## src/rtl/perf_counter_bank.sv

```systemverilog
// perf_counter_bank: parametrised bank of event counters with preload,
// whole-bank snapshot into shadow registers, sticky overflow flags and a
// registered one-cycle read port that freezes while the pipeline stalls.
//
// Port behaviour: there is no valid/ready handshake. A read or write is
// accepted in any cycle where its enable is high and stall is low; anything
// presented during stall is dropped, never deferred. rd_data changes only
// on an accepted read and otherwise holds.
module perf_counter_bank #(
  parameter int NUM_CNT   = 4,
  parameter int CNT_WIDTH = 32
) (
  input  logic               CLK,
  input  logic               reset,
  input  logic               stall,
  input  logic [NUM_CNT-1:0] event_inc,
  input  logic               clr_all,
  input  logic               snap,
  input  logic               rd_en,
  input  logic [4:0]         rd_addr,
  output logic [31:0]        rd_data,
  input  logic               wr_en,
  input  logic [3:0]         wr_addr,
  input  logic [31:0]        wr_data,
  output logic [NUM_CNT-1:0] ovf
);

  logic [CNT_WIDTH-1:0] cnt_q    [NUM_CNT];
  logic [CNT_WIDTH-1:0] cnt_d    [NUM_CNT];
  logic [CNT_WIDTH-1:0] shadow_q [NUM_CNT];
  logic [CNT_WIDTH-1:0] shadow_d [NUM_CNT];
  logic [NUM_CNT-1:0]   ovf_q;
  logic [NUM_CNT-1:0]   ovf_d;
  logic [31:0]          rd_data_q;
  logic [31:0]          rd_data_d;
  logic [31:0]          rd_val;
  logic                 rd_accept;
  logic                 wr_accept;

  // Only the low CNT_WIDTH bits of the preload value are stored.
  logic unused_wr_data;
  assign unused_wr_data = ^wr_data;

  assign rd_accept = rd_en & ~stall;
  assign wr_accept = wr_en & ~stall;

  // Next counter, overflow and shadow state: clear beats write beats increment.
  always_comb begin
    for (int i = 0; i < NUM_CNT; i++) begin
      cnt_d[i]    = cnt_q[i];
      ovf_d[i]    = ovf_q[i];
      // Snapshot always takes the pre-edge live value.
      shadow_d[i] = snap ? cnt_q[i] : shadow_q[i];
      if (clr_all) begin
        cnt_d[i] = '0;
        ovf_d[i] = 1'b0;
      end else if (wr_accept && (int'(wr_addr) == i)) begin
        cnt_d[i] = wr_data[CNT_WIDTH-1:0];
        ovf_d[i] = 1'b0;
      end else if (event_inc[i]) begin
        cnt_d[i] = cnt_q[i] + 1'b1;
        if (&cnt_q[i]) begin
          ovf_d[i] = 1'b1;
        end
      end
    end
  end

  // Read mux over pre-edge state; out-of-range indices read as zero.
  always_comb begin
    rd_val = '0;
    for (int i = 0; i < NUM_CNT; i++) begin
      if (int'(rd_addr[3:0]) == i) begin
        rd_val = rd_addr[4] ? 32'(shadow_q[i]) : 32'(cnt_q[i]);
      end
    end
    rd_data_d = rd_accept ? rd_val : rd_data_q;
  end

  // State registers with synchronous reset.
  always_ff @(posedge CLK) begin
    if (reset) begin
      for (int i = 0; i < NUM_CNT; i++) begin
        cnt_q[i]    <= '0;
        shadow_q[i] <= '0;
      end
      ovf_q     <= '0;
      rd_data_q <= '0;
    end else begin
      for (int i = 0; i < NUM_CNT; i++) begin
        cnt_q[i]    <= cnt_d[i];
        shadow_q[i] <= shadow_d[i];
      end
      ovf_q     <= ovf_d;
      rd_data_q <= rd_data_d;
    end
  end

  assign rd_data = rd_data_q;
  assign ovf     = ovf_q;

endmodule
```

## config.mk

```make
export PLATFORM = asap7
export DESIGN_NAME = perf_counter_bank
export DESIGN_NICKNAME = d
export VERILOG_FILES = /design/src/rtl/perf_counter_bank.sv
export SDC_FILE = /design/constraint.sdc
export NUM_CORES = 1
export LEC_CHECK = 0
export BUFFER_PORTS_ARGS = -buffer_cell BUFx2_ASAP7_75t_R
export CAP_MARGIN = 20
export CORE_ASPECT_RATIO = 0.8
export CORE_UTILIZATION = 43
export CORNER = BC
export CTS_CLUSTER_DIAMETER = 20
export DETAILED_ROUTE_END_ITERATION = 6
export PLACE_DENSITY = 0.66
export SYNTH_ARGS = -nofsm -noshare
export SYNTH_HDL_FRONTEND = slang
export SYNTH_SLANG_ARGS = --single-unit
```

## constraint.sdc

```tcl
# times in ps, capacitances in fF
create_clock -name CLK -period 300 [get_ports CLK]
set_clock_uncertainty 5 [all_clocks]
set_input_delay 45 -clock CLK [delete_from_list [all_inputs] [get_ports CLK]]
set_output_delay 45 -clock CLK [all_outputs]
set_load 0.5 [all_outputs]
```

## asap7_excerpts/config.mk

```make
# From asap7/config.mk (excerpt)
# A value set with ?= is a default, which the design's own settings replace.
export DONT_USE_CELLS          = *x1p*_ASAP7* *xp*_ASAP7*
export DONT_USE_CELLS          += SDF* ICG*
export MIN_ROUTING_LAYER       ?= M2
export MIN_CLK_ROUTING_LAYER   ?= M4
export MAX_ROUTING_LAYER       ?= M7
```

## asap7_excerpts/tech.lef

```lef
# From asap7/lef/asap7_tech_1x_201209.lef (excerpt)
LAYER M2
  TYPE ROUTING ;
  DIRECTION HORIZONTAL ;
  WIDTH 0.018 ;
  PITCH 0.045 0.036 ;
END M2
LAYER M3
  TYPE ROUTING ;
  DIRECTION VERTICAL ;
  PITCH 0.036 ;
  WIDTH 0.018 ;
END M3
LAYER M4
  TYPE ROUTING ;
  DIRECTION HORIZONTAL ;
  PITCH 0.048 ;
  WIDTH 0.024 ;
END M4
LAYER M5
  TYPE ROUTING ;
  DIRECTION VERTICAL ;
  PITCH 0.048 ;
  WIDTH 0.024 ;
END M5
LAYER M6
  TYPE ROUTING ;
  DIRECTION HORIZONTAL ;
  PITCH 0.064 ;
  WIDTH 0.032 ;
END M6
LAYER M7
  TYPE ROUTING ;
  DIRECTION VERTICAL ;
  PITCH 0.064 ;
  WIDTH 0.032 ;
  TYPE ROUTING ;
  DIRECTION VERTICAL ;
END M7
# From asap7/lef/asap7sc7p5t_28_R_1x_220121a.lef (excerpt)
SITE asap7sc7p5t
  CLASS CORE ;
  SIZE 0.054 BY 0.270 ;
END asap7sc7p5t
```

## asap7_excerpts/setRC.tcl

```tcl
# From asap7/setRC.tcl (excerpt)
# Resistance in kohm and capacitance in fF, per um of wire. Final timing uses extracted values instead.
set_layer_rc -layer M2 -resistance 4.62311E-02 -capacitance 1.84542E-01
set_layer_rc -layer M3 -resistance 3.63251E-02 -capacitance 1.53955E-01
set_layer_rc -layer M4 -resistance 2.03083E-02 -capacitance 1.89434E-01
set_layer_rc -layer M5 -resistance 1.93005E-02 -capacitance 1.71593E-01
set_layer_rc -layer M6 -resistance 1.18619E-02 -capacitance 1.76146E-01
set_layer_rc -layer M7 -resistance 1.25311E-02 -capacitance 1.47030E-01
set_wire_rc -signal -resistance 3.23151E-02 -capacitance 1.73323E-01
set_wire_rc -clock -resistance 5.13971E-02 -capacitance 1.44549E-01
```

## asap7_excerpts/cells.lib

```liberty
/* Parts of the Liberty data used for synthesis and timing (excerpt, values as in the source).
   Cells: for some kinds of gate, the type with the most instances after synthesis of the first run.
   It also covers part of the worst setup path after synthesis of the first run. Some of that path's
   arcs have their delay table, with only the index points near the path's slews and loads. All
   files have the units and conditions of the first. Everything else is left out. */
/* asap7/lib/NLDM/asap7sc7p5t_INVBUF_RVT_FF_nldm_220122.lib.gz */
library (asap7sc7p5t_INVBUF_RVT_FF_nldm_211120) {
  delay_model : table_lookup;
  capacitive_load_unit (1,ff);
  leakage_power_unit : "1pW";
  time_unit : "1ps";
  voltage_unit : "1V";
  input_threshold_pct_fall : 50;
  input_threshold_pct_rise : 50;
  nom_temperature : 0;
  nom_voltage : 0.77;
  output_threshold_pct_fall : 50;
  output_threshold_pct_rise : 50;
  slew_lower_threshold_pct_fall : 10;
  slew_lower_threshold_pct_rise : 10;
  slew_upper_threshold_pct_fall : 90;
  slew_upper_threshold_pct_rise : 90;
  operating_conditions (PVT_0P77V_0C) {
    process : 1;
    temperature : 0;
    voltage : 0.77;
  }
  lu_table_template (delay_template_7x7_x1) {
    variable_1 : input_net_transition;
    variable_2 : total_output_net_capacitance;
  }
  cell (BUFx2_ASAP7_75t_R) {
    area : 0.0729;
    leakage_power () {
      value : 86.9786;
    }
    pin (Y) {
      direction : output;
      function : "A";
      max_capacitance : 92.16;
    }
    pin (A) {
      direction : input;
      capacitance : 0.577042;
    }
  }
  cell (BUFx6f_ASAP7_75t_R) {
    area : 0.1458;
    pin (Y) {
      direction : output;
      function : "A";
      max_capacitance : 184.32;
      timing () {
        related_pin : "A";
        timing_sense : positive_unate;
        timing_type : combinational;
        cell_fall (delay_template_7x7_x1) {
          index_1 ("10, 20");
          index_2 ("5.76, 11.52");
          values ( \
            "14.9841, 17.745", \
            "18.0847, 20.795" \
          );
        }
      }
    }
    pin (A) {
      direction : input;
      capacitance : 1.33316;
    }
  }
  cell (INVx1_ASAP7_75t_R) {
    area : 0.04374;
    leakage_power () {
      value : 32.6162;
    }
    pin (Y) {
      direction : output;
      function : "!A";
      max_capacitance : 46.08;
    }
    pin (A) {
      direction : input;
      capacitance : 0.683716;
    }
  }
}
/* asap7/lib/NLDM/asap7sc7p5t_SIMPLE_RVT_FF_nldm_211120.lib.gz */
library (asap7sc7p5t_SIMPLE_RVT_FF_nldm_250407) {
  lu_table_template (delay_template_7x7) {
    variable_1 : input_net_transition;
    variable_2 : total_output_net_capacitance;
  }
  cell (NAND2x1_ASAP7_75t_R) {
    area : 0.08748;
    cell_leakage_power : 73.0228;
    leakage_power () {
      value : 73.0228;
    }
    pin (Y) {
      direction : output;
      function : "(!A) + (!B)";
      max_capacitance : 46.08;
    }
    pin (A) {
      direction : input;
      capacitance : 1.07898;
    }
    pin (B) {
      direction : input;
      capacitance : 1.08055;
    }
  }
  cell (NAND3x1_ASAP7_75t_R) {
    area : 0.16038;
    pin (Y) {
      direction : output;
      function : "(!A) + (!B) + (!C)";
      max_capacitance : 46.08;
      timing () {
        related_pin : "B";
        timing_sense : negative_unate;
        timing_type : combinational;
        cell_rise (delay_template_7x7) {
          index_1 ("5, 10, 20");
          index_2 ("0.72, 1.44, 2.88");
          values ( \
            "9.29711, 11.3301, 15.2673", \
            "10.8462, 12.8956, 16.8746", \
            "13.9325, 16.2046, 20.2144" \
          );
        }
      }
    }
    pin (A) {
      direction : input;
      capacitance : 1.42068;
    }
    pin (B) {
      direction : input;
      capacitance : 1.38196;
    }
    pin (C) {
      direction : input;
      capacitance : 1.33341;
    }
  }
  cell (OR5x1_ASAP7_75t_R) {
    area : 0.11664;
    pin (Y) {
      direction : output;
      function : "(A) + (B) + (C) + (D) + (E)";
      max_capacitance : 46.08;
      timing () {
        related_pin : "D";
        timing_sense : positive_unate;
        timing_type : combinational;
        cell_fall (delay_template_7x7) {
          index_1 ("5, 10, 20");
          index_2 ("0.72, 1.44");
          values ( \
            "31.0154, 34.1902", \
            "31.9488, 35.1254", \
            "33.6021, 36.7786" \
          );
        }
      }
    }
    pin (A) {
      direction : input;
      capacitance : 0.56734;
    }
    pin (B) {
      direction : input;
      capacitance : 0.522478;
    }
    pin (C) {
      direction : input;
      capacitance : 0.520474;
    }
    pin (D) {
      direction : input;
      capacitance : 0.52088;
    }
    pin (E) {
      direction : input;
      capacitance : 0.561649;
    }
  }
  cell (OR5x2_ASAP7_75t_R) {
    area : 0.13122;
    pin (Y) {
      direction : output;
      function : "(A) + (B) + (C) + (D) + (E)";
      max_capacitance : 92.16;
      timing () {
        related_pin : "C";
        timing_sense : positive_unate;
        timing_type : combinational;
        cell_fall (delay_template_7x7) {
          index_1 ("20, 40");
          index_2 ("2.88, 5.76");
          values ( \
            "43.3078, 49.0328", \
            "46.8113, 52.5335" \
          );
        }
      }
    }
    pin (A) {
      direction : input;
      capacitance : 0.567263;
    }
    pin (B) {
      direction : input;
      capacitance : 0.522543;
    }
    pin (C) {
      direction : input;
      capacitance : 0.520554;
    }
    pin (D) {
      direction : input;
      capacitance : 0.52043;
    }
    pin (E) {
      direction : input;
      capacitance : 0.562403;
    }
  }
}
/* asap7/lib/NLDM/asap7sc7p5t_SEQ_RVT_FF_nldm_220123.lib */
library (asap7sc7p5t_SEQ_RVT_FF_nldm_220123) {
  lu_table_template (delay_template_7x7) {
    variable_1 : input_net_transition;
    variable_2 : total_output_net_capacitance;
  }
  cell (DFFHQNx1_ASAP7_75t_R) {
    area : 0.2916;
    leakage_power () {
      value : 150.698;
    }
    pin (QN) {
      direction : output;
      function : "IQN";
      max_capacitance : 46.08;
      timing () {
        related_pin : "CLK";
        timing_sense : non_unate;
        timing_type : rising_edge;
        cell_fall (delay_template_7x7) {
          index_1 ("5, 10");
          index_2 ("2.88, 5.76");
          values ( \
            "41.5655, 50.4255", \
            "43.095, 51.954" \
          );
        }
      }
    }
    pin (CLK) {
      direction : input;
      capacitance : 0.52201;
    }
    pin (D) {
      direction : input;
      capacitance : 0.62135;
    }
    ff (IQN,IQNN) {
      clocked_on : "CLK";
      next_state : "!D";
    }
  }
}
```

Cells and area after synthesis of the first run, for the excerpt's cell types
{"cell_type": "DFFHQNx1", "n": 292, "total_area_um2": 85.147}
{"cell_type": "INVx1", "n": 240, "total_area_um2": 10.498}
{"cell_type": "BUFx2", "n": 201, "total_area_um2": 14.653}
{"cell_type": "NAND2x1", "n": 183, "total_area_um2": 16.009}
{"cell_type": "OR5x1", "n": 30, "total_area_um2": 3.499}
{"cell_type": "BUFx6f", "n": 3, "total_area_um2": 0.437}
{"cell_type": "NAND3x1", "n": 1, "total_area_um2": 0.160}
{"cell_type": "OR5x2", "n": 1, "total_area_um2": 0.131}
{"cell_type": "other types (29)", "n": 1079, "total_area_um2": 115.095}
{"cell_type": "total", "n": 2030, "total_area_um2": 245.629}

Worst setup path after synthesis of the first run, arc by arc
No wires, ideal clock.
{"block": "synth_path_start", "kind": "reg-to-reg", "launch_clock_arrival_ps": 0.0}
{"cell_type": "DFFHQNx1", "pins": "CLK -> QN", "edges": "rise -> fall", "input_transition_ps": 0.0, "load_cap_fF": 4.43, "arc_delay_ps": 44.8}
{"cell_type": "OR5x2", "pins": "C -> Y", "edges": "fall -> fall", "input_transition_ps": 32.0, "load_cap_fF": 4.58, "arc_delay_ps": 48.8}
{"cell_type": "OR5x1", "pins": "E -> Y", "edges": "fall -> fall", "input_transition_ps": 22.6, "load_cap_fF": 1.33, "arc_delay_ps": 36.8}
{"cell_type": "BUFx6f", "pins": "A -> Y", "edges": "fall -> fall", "input_transition_ps": 15.0, "load_cap_fF": 7.88, "arc_delay_ps": 17.6}
{"cell_type": "OR4x2", "pins": "A -> Y", "edges": "fall -> fall", "input_transition_ps": 10.3, "load_cap_fF": 4.03, "arc_delay_ps": 34.4}
{"cell_type": "OR5x1", "pins": "D -> Y", "edges": "fall -> fall", "input_transition_ps": 18.9, "load_cap_fF": 1.34, "arc_delay_ps": 36.1}
{"cell_type": "NAND3x1", "pins": "B -> Y", "edges": "fall -> rise", "input_transition_ps": 14.7, "load_cap_fF": 0.62, "arc_delay_ps": 12.0}
{"block": "synth_path_end", "arrival_time_ps": 230.5, "required_ps": 280.9, "path_slack_ps": 50.5}

==> metrics.md, run 1 <==
| Metric | Value |
|---|---|
| Status | finished, final reports clean |
| Post-route ant nets | 0 |
| Unique cell type count in the Yosys netlist | 37 |
| Io pins | between 80 and 90 |
| R2r startpoint | cnt_q[2][1] |
| Max-Cap Viols | 0 |
| Min cycle time layout | around 260 ps |
| Pre-CTS setup slack | roughly 45 ps |
| CTS max path bufs | 3 |
| Commonest non-fill, non-tap cell in the layout | DFFHQNx1 |
| Die Span X | roughly 29 um |
| Largest net degree at the start of global routing | between 90 and 100 |
| Worst setup SP type | flip-flop |
| Clock Latency Late Sink | ~68 ps |
| CP Class | flip-flop to flip-flop |
| Worst Setup SP | cnt_q[2][1] |
| M4 routed WL | between 1 and 1.5 mm |
| Slew @ Worst Pin | 165.8 ps |
| Seq cells post-synth | around 290 |
| Cell area after synthesis | about 250 um^2 |
| Routability cong. | 0.6142 |
| RSZ-0062 raised after global routing | false |
| Vert. Die Dim | ~23 um |
| Vias in the first global route | 16.40k |
| Residual DRC | 0 |
| Core ar. | ~560 um^2 |
| Area growth syn-to-layout | 4.951% |
| Hold Path Cell Cnt | 3 |
| Reg2reg end | cnt_q[2][30] |
| Final Hold Vio Count | 0 |
| PD cells | roughly 12000 nW/um^2 |
| Final core utilization | a little under half |
| Die ar. | between 600 and 700 um^2 |
| Critical path fanouts, max | 8 |
| Pre-Repair DR Iteration Count | 5 |
| Multi-input logic area | ~130 um^2 |
| WL M2 | ~2.8 mm |
| Initial DRC Count | roughly 720 |
| CTS tree | built |
| Yosys warning total | 1 |
| Crit. End Element | flip-flop |
| Reg2Reg Setup Slack | between 40 and 50 ps |
| Post-synthesis cell count | ~2k |
| DR WL/cell | approximately 3.1 um |
| Sequential Area | 85.15 um^2 |
| Initial core utilization | approximately 44% |
| Setup TNS | 0 ps |
| P_leak | around 0.17 uW |
| Rows | slightly below 80 |
| Synthesized area per cell | around 0.12 um^2 |
| CP required | 347 ps |
| Syn_nets | approximately 2.1k |
| Port buffer count | 87 |
| Count of pins over their slew limit | 0 |
| Inst Count DP | 2183 |
| Final WL | just under 7 mm |
| Largest cells by area after synthesis | DFFHQNx1 (35%), OA211x2 (6.6%), NAND2x1 (6.5%) |
| CTS root buf | BUFx8 |
| Period utilization | a little under nine tenths |
| Ant. Diodes | 0 |
| Gr usage total | between 10% and 20% |
| H-tree depth | 1 |
| Num Clock Sinks | 292 |
| Total grt overflow | 0 |
| Worst vdd rail ir drop | roughly 5.5 mV |
| Final #Nets | between 2k and 2.5k |
| Synth async-reset ratio | 0% |
| Final worst slack | roughly 43 ps |
| CTS clk-pin slew, worst paths | between 10 and 15 ps |
| DR vias | 19.60k |
| First-pass GRT wire length | ~10 mm |
| Vias per inst | ~8.8 |
| Post-route insts no fill | about 2.2k |
| Hold path startpoint | wr_data[0] |
| Most frequent cells in the layout | DFFHQNx1 (292), INVx1 (239), NAND2x1 (183) |
| DR WL M3 | 2.796 mm |
| Hold EP | cnt_q[1][0] |
| Max Clock Freq | ~3900 MHz |
| Slew Limit Headroom | about half |
| Fill count | about 2.9k |
| Setup violators final | 0 |
| Top FF cell, synth | DFFHQNx1 |
| Leading area contributor after synthesis | DFFHQNx1 |
| Total CTS buffers | 17 |
| Post-synthesis sequential area ratio | about a third |
| Hold Crit Class | primary input to flip-flop |
| DP HPWL | 5.090 mm |
| CP Data Arrival Time | ~300 ps |
| Fraction of layout cells with a size suffix above 1 | 31.33% |
| R2r worst-path depth | 5 |
| Synth top area share | between 30% and 40% |
==> area by class of cell <==
cell class	count	share of cell area, %
multi-input combinational	1293	52.32
sequential	292	33.03
inverter	240	4.078
timing repair buffer	173	5.809
clock inverter	3	0.1697
tap	196	2.217
clock buffer	26	2.381
==> report_power, final <==
part           internal, uW  switching (uW)
Sequential             1510            27.4
Clock                   567             561
Combinational           158             193
Total                  2240             782
==> critical path, cell delays in order, from the launching register on <==
cell	delay, ps
DFFHQNx1	56
OR5x2	53
OR5x1	39
OR4x2	37
OR5x1	37
NAND3x1	13
==> worst max path at each step <==
| stage | end | cells after the start |
|---|---|---|
| floorplan | cnt_q[2][30] | 6 |
| global placement | cnt_q[2][31] | 6 |
| detailed placement | cnt_q[2][31] | 6 |
| CTS | cnt_q[2][30] | 5 |
| global route | cnt_q[2][30] | 5 |
| finish | cnt_q[2][30] | 5 |
==> sequential cells by signal, summed over array words and instances (netlist names) <==
name      flops
cnt_q       128
ovf           4
rd_data      32
shadow_q    128
==> per-layer routing <==
metal / GRT usage [%] / share of wire [%]
M2: 31.17 / 40
M3: 19.57 / 40
M4: 6.574 / 18
M5: 1.372 / 1.7
M6: 0 / 0.058
M7: 0 / 0
==> metrics by stage <==
| step | power (uW) | cell area, um^2 | hold WS [ps] |
|---|---|---|---|
| 4_1_cts | 3019 | 257.7 | 0.8786 |
| 3_3_place_gp | 1931 | 250.4 | 36.33 |
| 3_5_place_dp | 1933 | 250.4 | 36.89 |
| 6_report | 3021 | 257.8 | 2.509 |
| 2_1_floorplan | 1859 | 245.6 | 34.10 |
| 5_1_grt | 3079 | 257.8 | 0.3796 |
==> synth_stat cells (30+ instances only) <==
| cell type | number |
|---|---|
| AO32x1 | 57 |
| OA21x2 | 73 |
| OAI21x1 | 32 |
| BUFx2 | 201 |
| OR5x1 | 30 |
| AO21x1 | 153 |
| INVx1 | 240 |
| OA222x2 | 32 |
| NOR2x1 | 59 |
| OR3x1 | 80 |
| OA211x2 | 140 |
| OR2x2 | 47 |
| OR4x1 | 90 |
| AND2x2 | 91 |
| AND3x1 | 73 |
| NAND2x1 | 183 |
| DFFHQNx1 | 292 |
==> kinds of logic (layout without fill, tap and decap cells) <==
logic type	Yosys count	count (layout)	share of synthesized area, %
compound gates	565	565	26.39
xor+xnor	42	42	2.742
buf+inv	445	442	10.45
flops	292	292	34.66
simple gates	686	686	25.75
==> what timing repair did <==
action	CTS	global route
setup buffers	0	0
hold buffers	10	1
endpoints found under the hold margin	15	1
gates resized for setup	0	0
Power figures use the tool's default switching activity.
==> run 2, diff against run 1 <==
Settings changed: CORE_UTILIZATION 43 to 30, CTS_CLUSTER_SIZE set to 20, PLACE_DENSITY 0.66 to 0.52.
==> metrics.md, run 2 (synthesis results as in run 1) <==
| Metric | Value |
|---|---|
| CP peak stage delay | around 50 ps |
| Rows | between 90 and 100 |
| Vias per inst | about 8.7 |
| DR WL M3 | about 3.1 mm |
| Final core utilization | between 30% and 40% |
| Gr usage total | 9.292% |
| RSZ-0062 raised after global routing | false |
| CTS max path bufs | 3 |
| Worst setup SP type | flip-flop |
| Total CTS buffers | 18 |
| Reg2reg end | cnt_q[0][31] |
| Worst setup path endpoint | cnt_q[0][31] |
| Initial DRC Count | approximately 740 |
| Slew Limit Headroom | ~49% |
| Vias in the first global route | 16.57k |
| Max-Cap Viols | 0 |
| Die Span X | between 30 and 40 um |
| Setup violators final | 0 |
| Clock Latency Late Sink | 69 ps |
| Slew @ Worst Pin | between 150 and 200 ps |
| M4 routed WL | roughly 1.1 mm |
| Max Clock Freq | slightly below 4000 MHz |
| WL M2 | roughly 3.3 mm |
| Period utilization | 84.87% |
| Routability cong. | between 0.6 and 0.7 |
| Fraction of layout cells with a size suffix above 1 | a little under a third |
| CTS tree | built |
| Ant. Diodes | 0 |
| Crit path cell chain | OR4x1 > OR3x1 > BUFx3 > OR5x1 > AND4x1 > OR3x1 |
| CTS clk-pin slew, worst paths | roughly 14 ps |
| Num Clock Sinks | around 290 |
| R2r startpoint | cnt_q[0][4] |
| DR vias | about 20k |
| CP max-delay cell | DFFHQNx1 |
| Vert. Die Dim | roughly 28 um |
| DR WL/cell | approximately 3.3 um |
| CP Data Arrival Time | 314 ps |
| Total grt overflow | 0 |
| CP required | 360 ps |
| Port buffer count | 87 |
| Most frequent cells in the layout | DFFHQNx1 (292), INVx1 (239), NAND2x1 (183) |
| Io pins | 88 |
| Hold Crit Class | primary input to flip-flop |
| Pre-Repair DR Iteration Count | 4 |
| R2r worst-path depth | 6 |
| Final #Nets | between 2k and 2.5k |
| Min cycle time layout | roughly 250 ps |
| Count of pins over their slew limit | 0 |
| Commonest non-fill, non-tap cell in the layout | DFFHQNx1 |
| Post-route ant nets | 0 |
| Area growth syn-to-layout | 5.592% |
| DP HPWL | about 5.6 mm |
| Worst vdd rail ir drop | roughly 4.7 mV |
| Final WL | 7.580 mm |
| Largest net degree at the start of global routing | 95 |
| Critical path fanouts, max | 11 |
| Die ar. | roughly 940 um^2 |
| PD cells | 11460 nW/um^2 |
| Status | finished, final reports clean |
| CP Class | flip-flop to flip-flop |
| Residual DRC | 0 |
| Initial core utilization | a little under a third |
| Final Hold Vio Count | 0 |
| Postcts setup bufs | 0 |
| P_leak | roughly 0.17 uW |
| CTS root buf | BUFx8 |
| First-pass GRT wire length | around 11 mm |
| Reg2Reg Setup Slack | around 45 ps |
| Worst Setup SP | cnt_q[0][4] |
| Core ar. | ~810 um^2 |
| Crit. End Element | flip-flop |
| Setup TNS | 0 ps |
| H-tree depth | 1 |
| Most common cell on crit path | OR3x1 |
==> run 2: how the worst min path moves through the flow <==
stage	from	slack [ps]	depth (start not counted)	end
3_3_place_gp	ovf[3]	37	1	ovf[3]
3_5_place_dp	ovf[3]	37	1	ovf[3]
6_report	wr_data[0]	4	3	cnt_q[0][0]
5_1_grt	wr_data[19]	0.4	3	cnt_q[1][19]
2_1_floorplan	ovf[3]	34	1	ovf[3]
4_1_cts	wr_data[0]	0.8	3	cnt_q[0][0]
==> run 2: critical path, delay by kind of cell (launching register included) <==
family        cells  cell delay [ps]
buf+inv           1               27
flops             1               49
simple gates      5              167
==> run 2: repair_timing <==
action                    in CTS  in global routing
hold buffers                  10                  0
hold endpoints to repair      15                  0
resized for setup              0                  0
==> run 2: layout make-up <==
cell class,count,area [um^2]
Fill cell,3774,550.6
Multi-Input combinational cell,1293,134.9
Sequential cell,292,85.15
Timing Repair Buffer,187,15.98
Inverter,240,10.51
Tap cell,236,6.882
Clock buffer,19,5.657
Clock inverter,1,0.3208
==> run 2: report_power, final <==
part           internal, uW  leakage (uW)  switching [uW]  total, uW
clock network           536       0.00577             536       1070
registers              1520        0.0477            27.0       1540
logic                   159         0.115             197        355
total                  2210         0.169             760       2970
==> run 2: per-stage QoR <==
stage	setup WS [ps]	cells	instance area, um^2	hold WS, ps	power (uW)
detailed placement	45.87	2238	252.7	36.58	1939
global placement	44.89	2238	252.7	36.57	1938
CTS	46.80	2268	259.4	0.8192	2981
finish	45.40	2268	259.4	3.561	2971
global route	41.33	2268	259.4	0.3912	3035
floorplan	50.46	2030	245.6	34.10	1859
==> run 2: metal layers <==
layer	track usage [%]	up-vias	part of all wire, %
M7	0	-	0
M6	0	0	0
M5	1.036	0	1.8
M4	4.312	121	14
M3	15.55	1504	40
M2	24.99	10905	44
M1	-	7156	-
==> run 3, diff against run 2 <==
Settings changed: ABC_AREA set to 1.
Clock period 300 ps to 260 ps, I/O delays scaled along.
==> metrics.md, run 3 <==
| Metric | Value |
|---|---|
| Most frequent cell after synthesis | NAND2x1 |
| Post-synthesis cell count | roughly 2.5k |
| Unique cell type count in the Yosys netlist | 33 |
| Ant. Diodes | 0 |
| PD cells | around 11000 nW/um^2 |
| Int Pwr | ~2600 uW |
| Setup TNS | 0 ps |
| Syn_nets | between 2k and 3k |
| DP HPWL | 6.610 mm |
| Num Clock Sinks | just under 300 |
| Slew @ Worst Pin | roughly 120 ps |
| Leading area contributor after synthesis | DFFHQNx1 |
| Reg2reg end | cnt_q[2][17] |
| Switching pwr | about 960 uW |
| CTS clk-pin slew, worst paths | between 20 and 25 ps |
| Yosys warning total | 1 |
| Rows | approximately 100 |
| Seq cells post-synth | 292 |
| Crit. End Element | flip-flop |
| Critical path fanouts, max | 10 |
| Io pins | 88 |
| Max-Cap Viols | 0 |
| Largest net degree at the start of global routing | 61 |
| Final core utilization | between 30% and 40% |
| Commonest non-fill, non-tap cell in the layout | NAND2x1 |
| Synth async-reset ratio | 0% |
| Min cycle time layout | approximately 230 ps |
| R2r startpoint | cnt_q[2][0] |
| Initial core utilization | between 30% and 40% |
| CP required | slightly above 300 ps |
| Die ar. | 1115 um^2 |
| Max Clock Freq | 4364 MHz |
| Worst vdd rail ir drop | 10.10 mV |
| First-pass GRT wire length | 12.24 mm |
| Total grt overflow | 0 |
| Hold Crit Class | primary input to flip-flop |
| Worst setup path endpoint | cnt_q[2][17] |
| Final Hold Vio Count | 0 |
| Final WL | approximately 8.6 mm |
| P_leak | between 0.15 and 0.2 uW |
| Cell area after synthesis | ~300 um^2 |
| Vias per inst | between 7 and 8 |
| Synth top area share | ~29% |
| Reg2Reg Setup Slack | 31 ps |
| Synthesized area per cell | roughly 0.12 um^2 |
| Setup violators final | 0 |
| Largest cells by area after synthesis | DFFHQNx1 (29%), NAND2x1 (11%), NOR2x1 (9.5%) |
| Fraction of layout cells with a size suffix above 1 | around a quarter |
| Count of pins over their slew limit | 0 |
| Worst setup SP type | flip-flop |
| Gr usage total | under 10% |
| CP Data Arrival Time | about 280 ps |
| Total CTS buffers | 18 |
| CTS root buf | BUFx8 |
| Die Span X | ~37 um |
| Slew Limit Headroom | between 60% and 70% |
| Port buffer count | 87 |
| Vert. Die Dim | roughly 30 um |
| Area growth syn-to-layout | 4.910% |
| Core ar. | approximately 970 um^2 |
| Residual DRC | 0 |
| Final #Nets | around 2.6k |
| Clk network pwr share | between 30% and 40% |
| CP Class | flip-flop to flip-flop |
| DR vias | 22.01k |
| Clock Latency Late Sink | roughly 72 ps |
| RSZ-0062 raised after global routing | false |
| Worst Setup SP | cnt_q[2][0] |
| Fill count | about 4.5k |
| Synth cell count leaders | NAND2x1 (360), INVx1 (323), NOR2x1 (322) |
| Vias in the first global route | between 15k and 20k |
| DR WL/cell | 3.051 um |
| Top FF cell, synth | DFFHQNx1 |
| Most frequent cells in the layout | NAND2x1 (359), INVx1 (322), NOR2x1 (322) |
| Pre-Repair DR Iteration Count | 4 |
| H-tree depth | 1 |
| Combinational group share of total power | between 10% and 20% |
| Status | finished, final reports clean |
| CTS tree | built |
| Period utilization | 88.14% |
| Routability cong. | just under 0.6 |
| R2r worst-path depth | 7 |
| Post-route ant nets | 0 |
| CTS max path bufs | 3 |
| Inst Count DP | roughly 2.7k |
| Sw Share | a little over a quarter |
| Sequential share of power | ~50% |
| Post-route insts no fill | 2804 |
| Post-synthesis sequential area ratio | 28.82% |
| Post-CTS resize count | 0 |
| Initial DRC Count | ~450 |
==> run 3: area by class of cell <==
cell class                      instances  area (um^2)  share of cell area (%)
Inverter                              327        14.41                   4.648
Tap cell                              258        7.523                   2.427
Sequential cell                       292        85.15                   27.47
Timing Repair Buffer                  215        18.69                   6.031
Multi-Input combinational cell       1692        178.2                   57.49
Clock buffer                           19        5.657                   1.825
Clock inverter                          1       0.3208                  0.1035
==> run 3: through the flow <==
step                      power (uW)  instance area (um^2)  setup slack [ps]  hold slack [ps]
after floorplan                 2200                 295.4             64.42            30.19
after global placement          2314                 301.4             31.05            31.58
after detailed placement        2316                 301.4             29.44            31.71
after CTS                       3534                 309.9             33.67            1.125
after global routing            3604                 309.9             23.92           0.4352
final                           3524                 309.9             30.83            1.402
==> run 3: cell families after synthesis <==
| logic type | after synthesis | synth area share [%] |
|---|---|---|
| AND/OR/NAND/NOR | 917 | 29.47 |
| flip-flops | 292 | 28.82 |
| AO/OA/AOI/OAI | 756 | 29.77 |
| XOR/XNOR | 19 | 1.051 |
| buffers and inverters | 551 | 10.88 |
==> run 3: power groups by stage <==
| stage | sequential (uW) | combinational, uW | clock, uW |
|---|---|---|---|
| after floorplan | 1820 | 379 | 0 |
| after global placement | 1830 | 486 | 0 |
| after detailed placement | 1830 | 488 | 0 |
| after CTS | 1780 | 501 | 1260 |
| after global routing | 1770 | 523 | 1310 |
| final | 1770 | 500 | 1250 |
==> run 3: timing repair <==
item | in CTS | in global routing
hold buffers | 35 | 0
hold endpoints to repair | 111 | 0
setup buffers | 0 | 0
==> run 3: metal layers <==
metal / track usage (%) / vias up / wire length, um
M1: - / 8210 / -
M2: 24.31 / 12463 / 3846
M3: 16.17 / 1226 / 3658
M4: 2.513 / 111 / 891
M5: 1.022 / 4 / 153
M6: 0 / 0 / 4
M7: 0 / - / 0
==> run 3: worst min path at each step <==
stage                 from           end  slack, ps  cells past startpoint
5_1_grt        wr_data[19]  cnt_q[3][19]        0.4                      4
3_5_place_dp        ovf[3]        ovf[3]         32                      1
3_3_place_gp        ovf[3]        ovf[3]         32                      1
2_1_floorplan       ovf[2]        ovf[2]         30                      1
4_1_cts         wr_data[1]   cnt_q[1][1]          1                      3
6_report       wr_data[19]  cnt_q[3][19]          1                      4
==> run 3: critical path, cell delays in order (launching register included) <==
cell and delay (ps):
DFFHQNx1 58, NOR2x2 21, NAND2x2 21, NOR2x2 31
NAND2x2 29, OR2x2 22, NAND3x1 8, AOI21x1 9
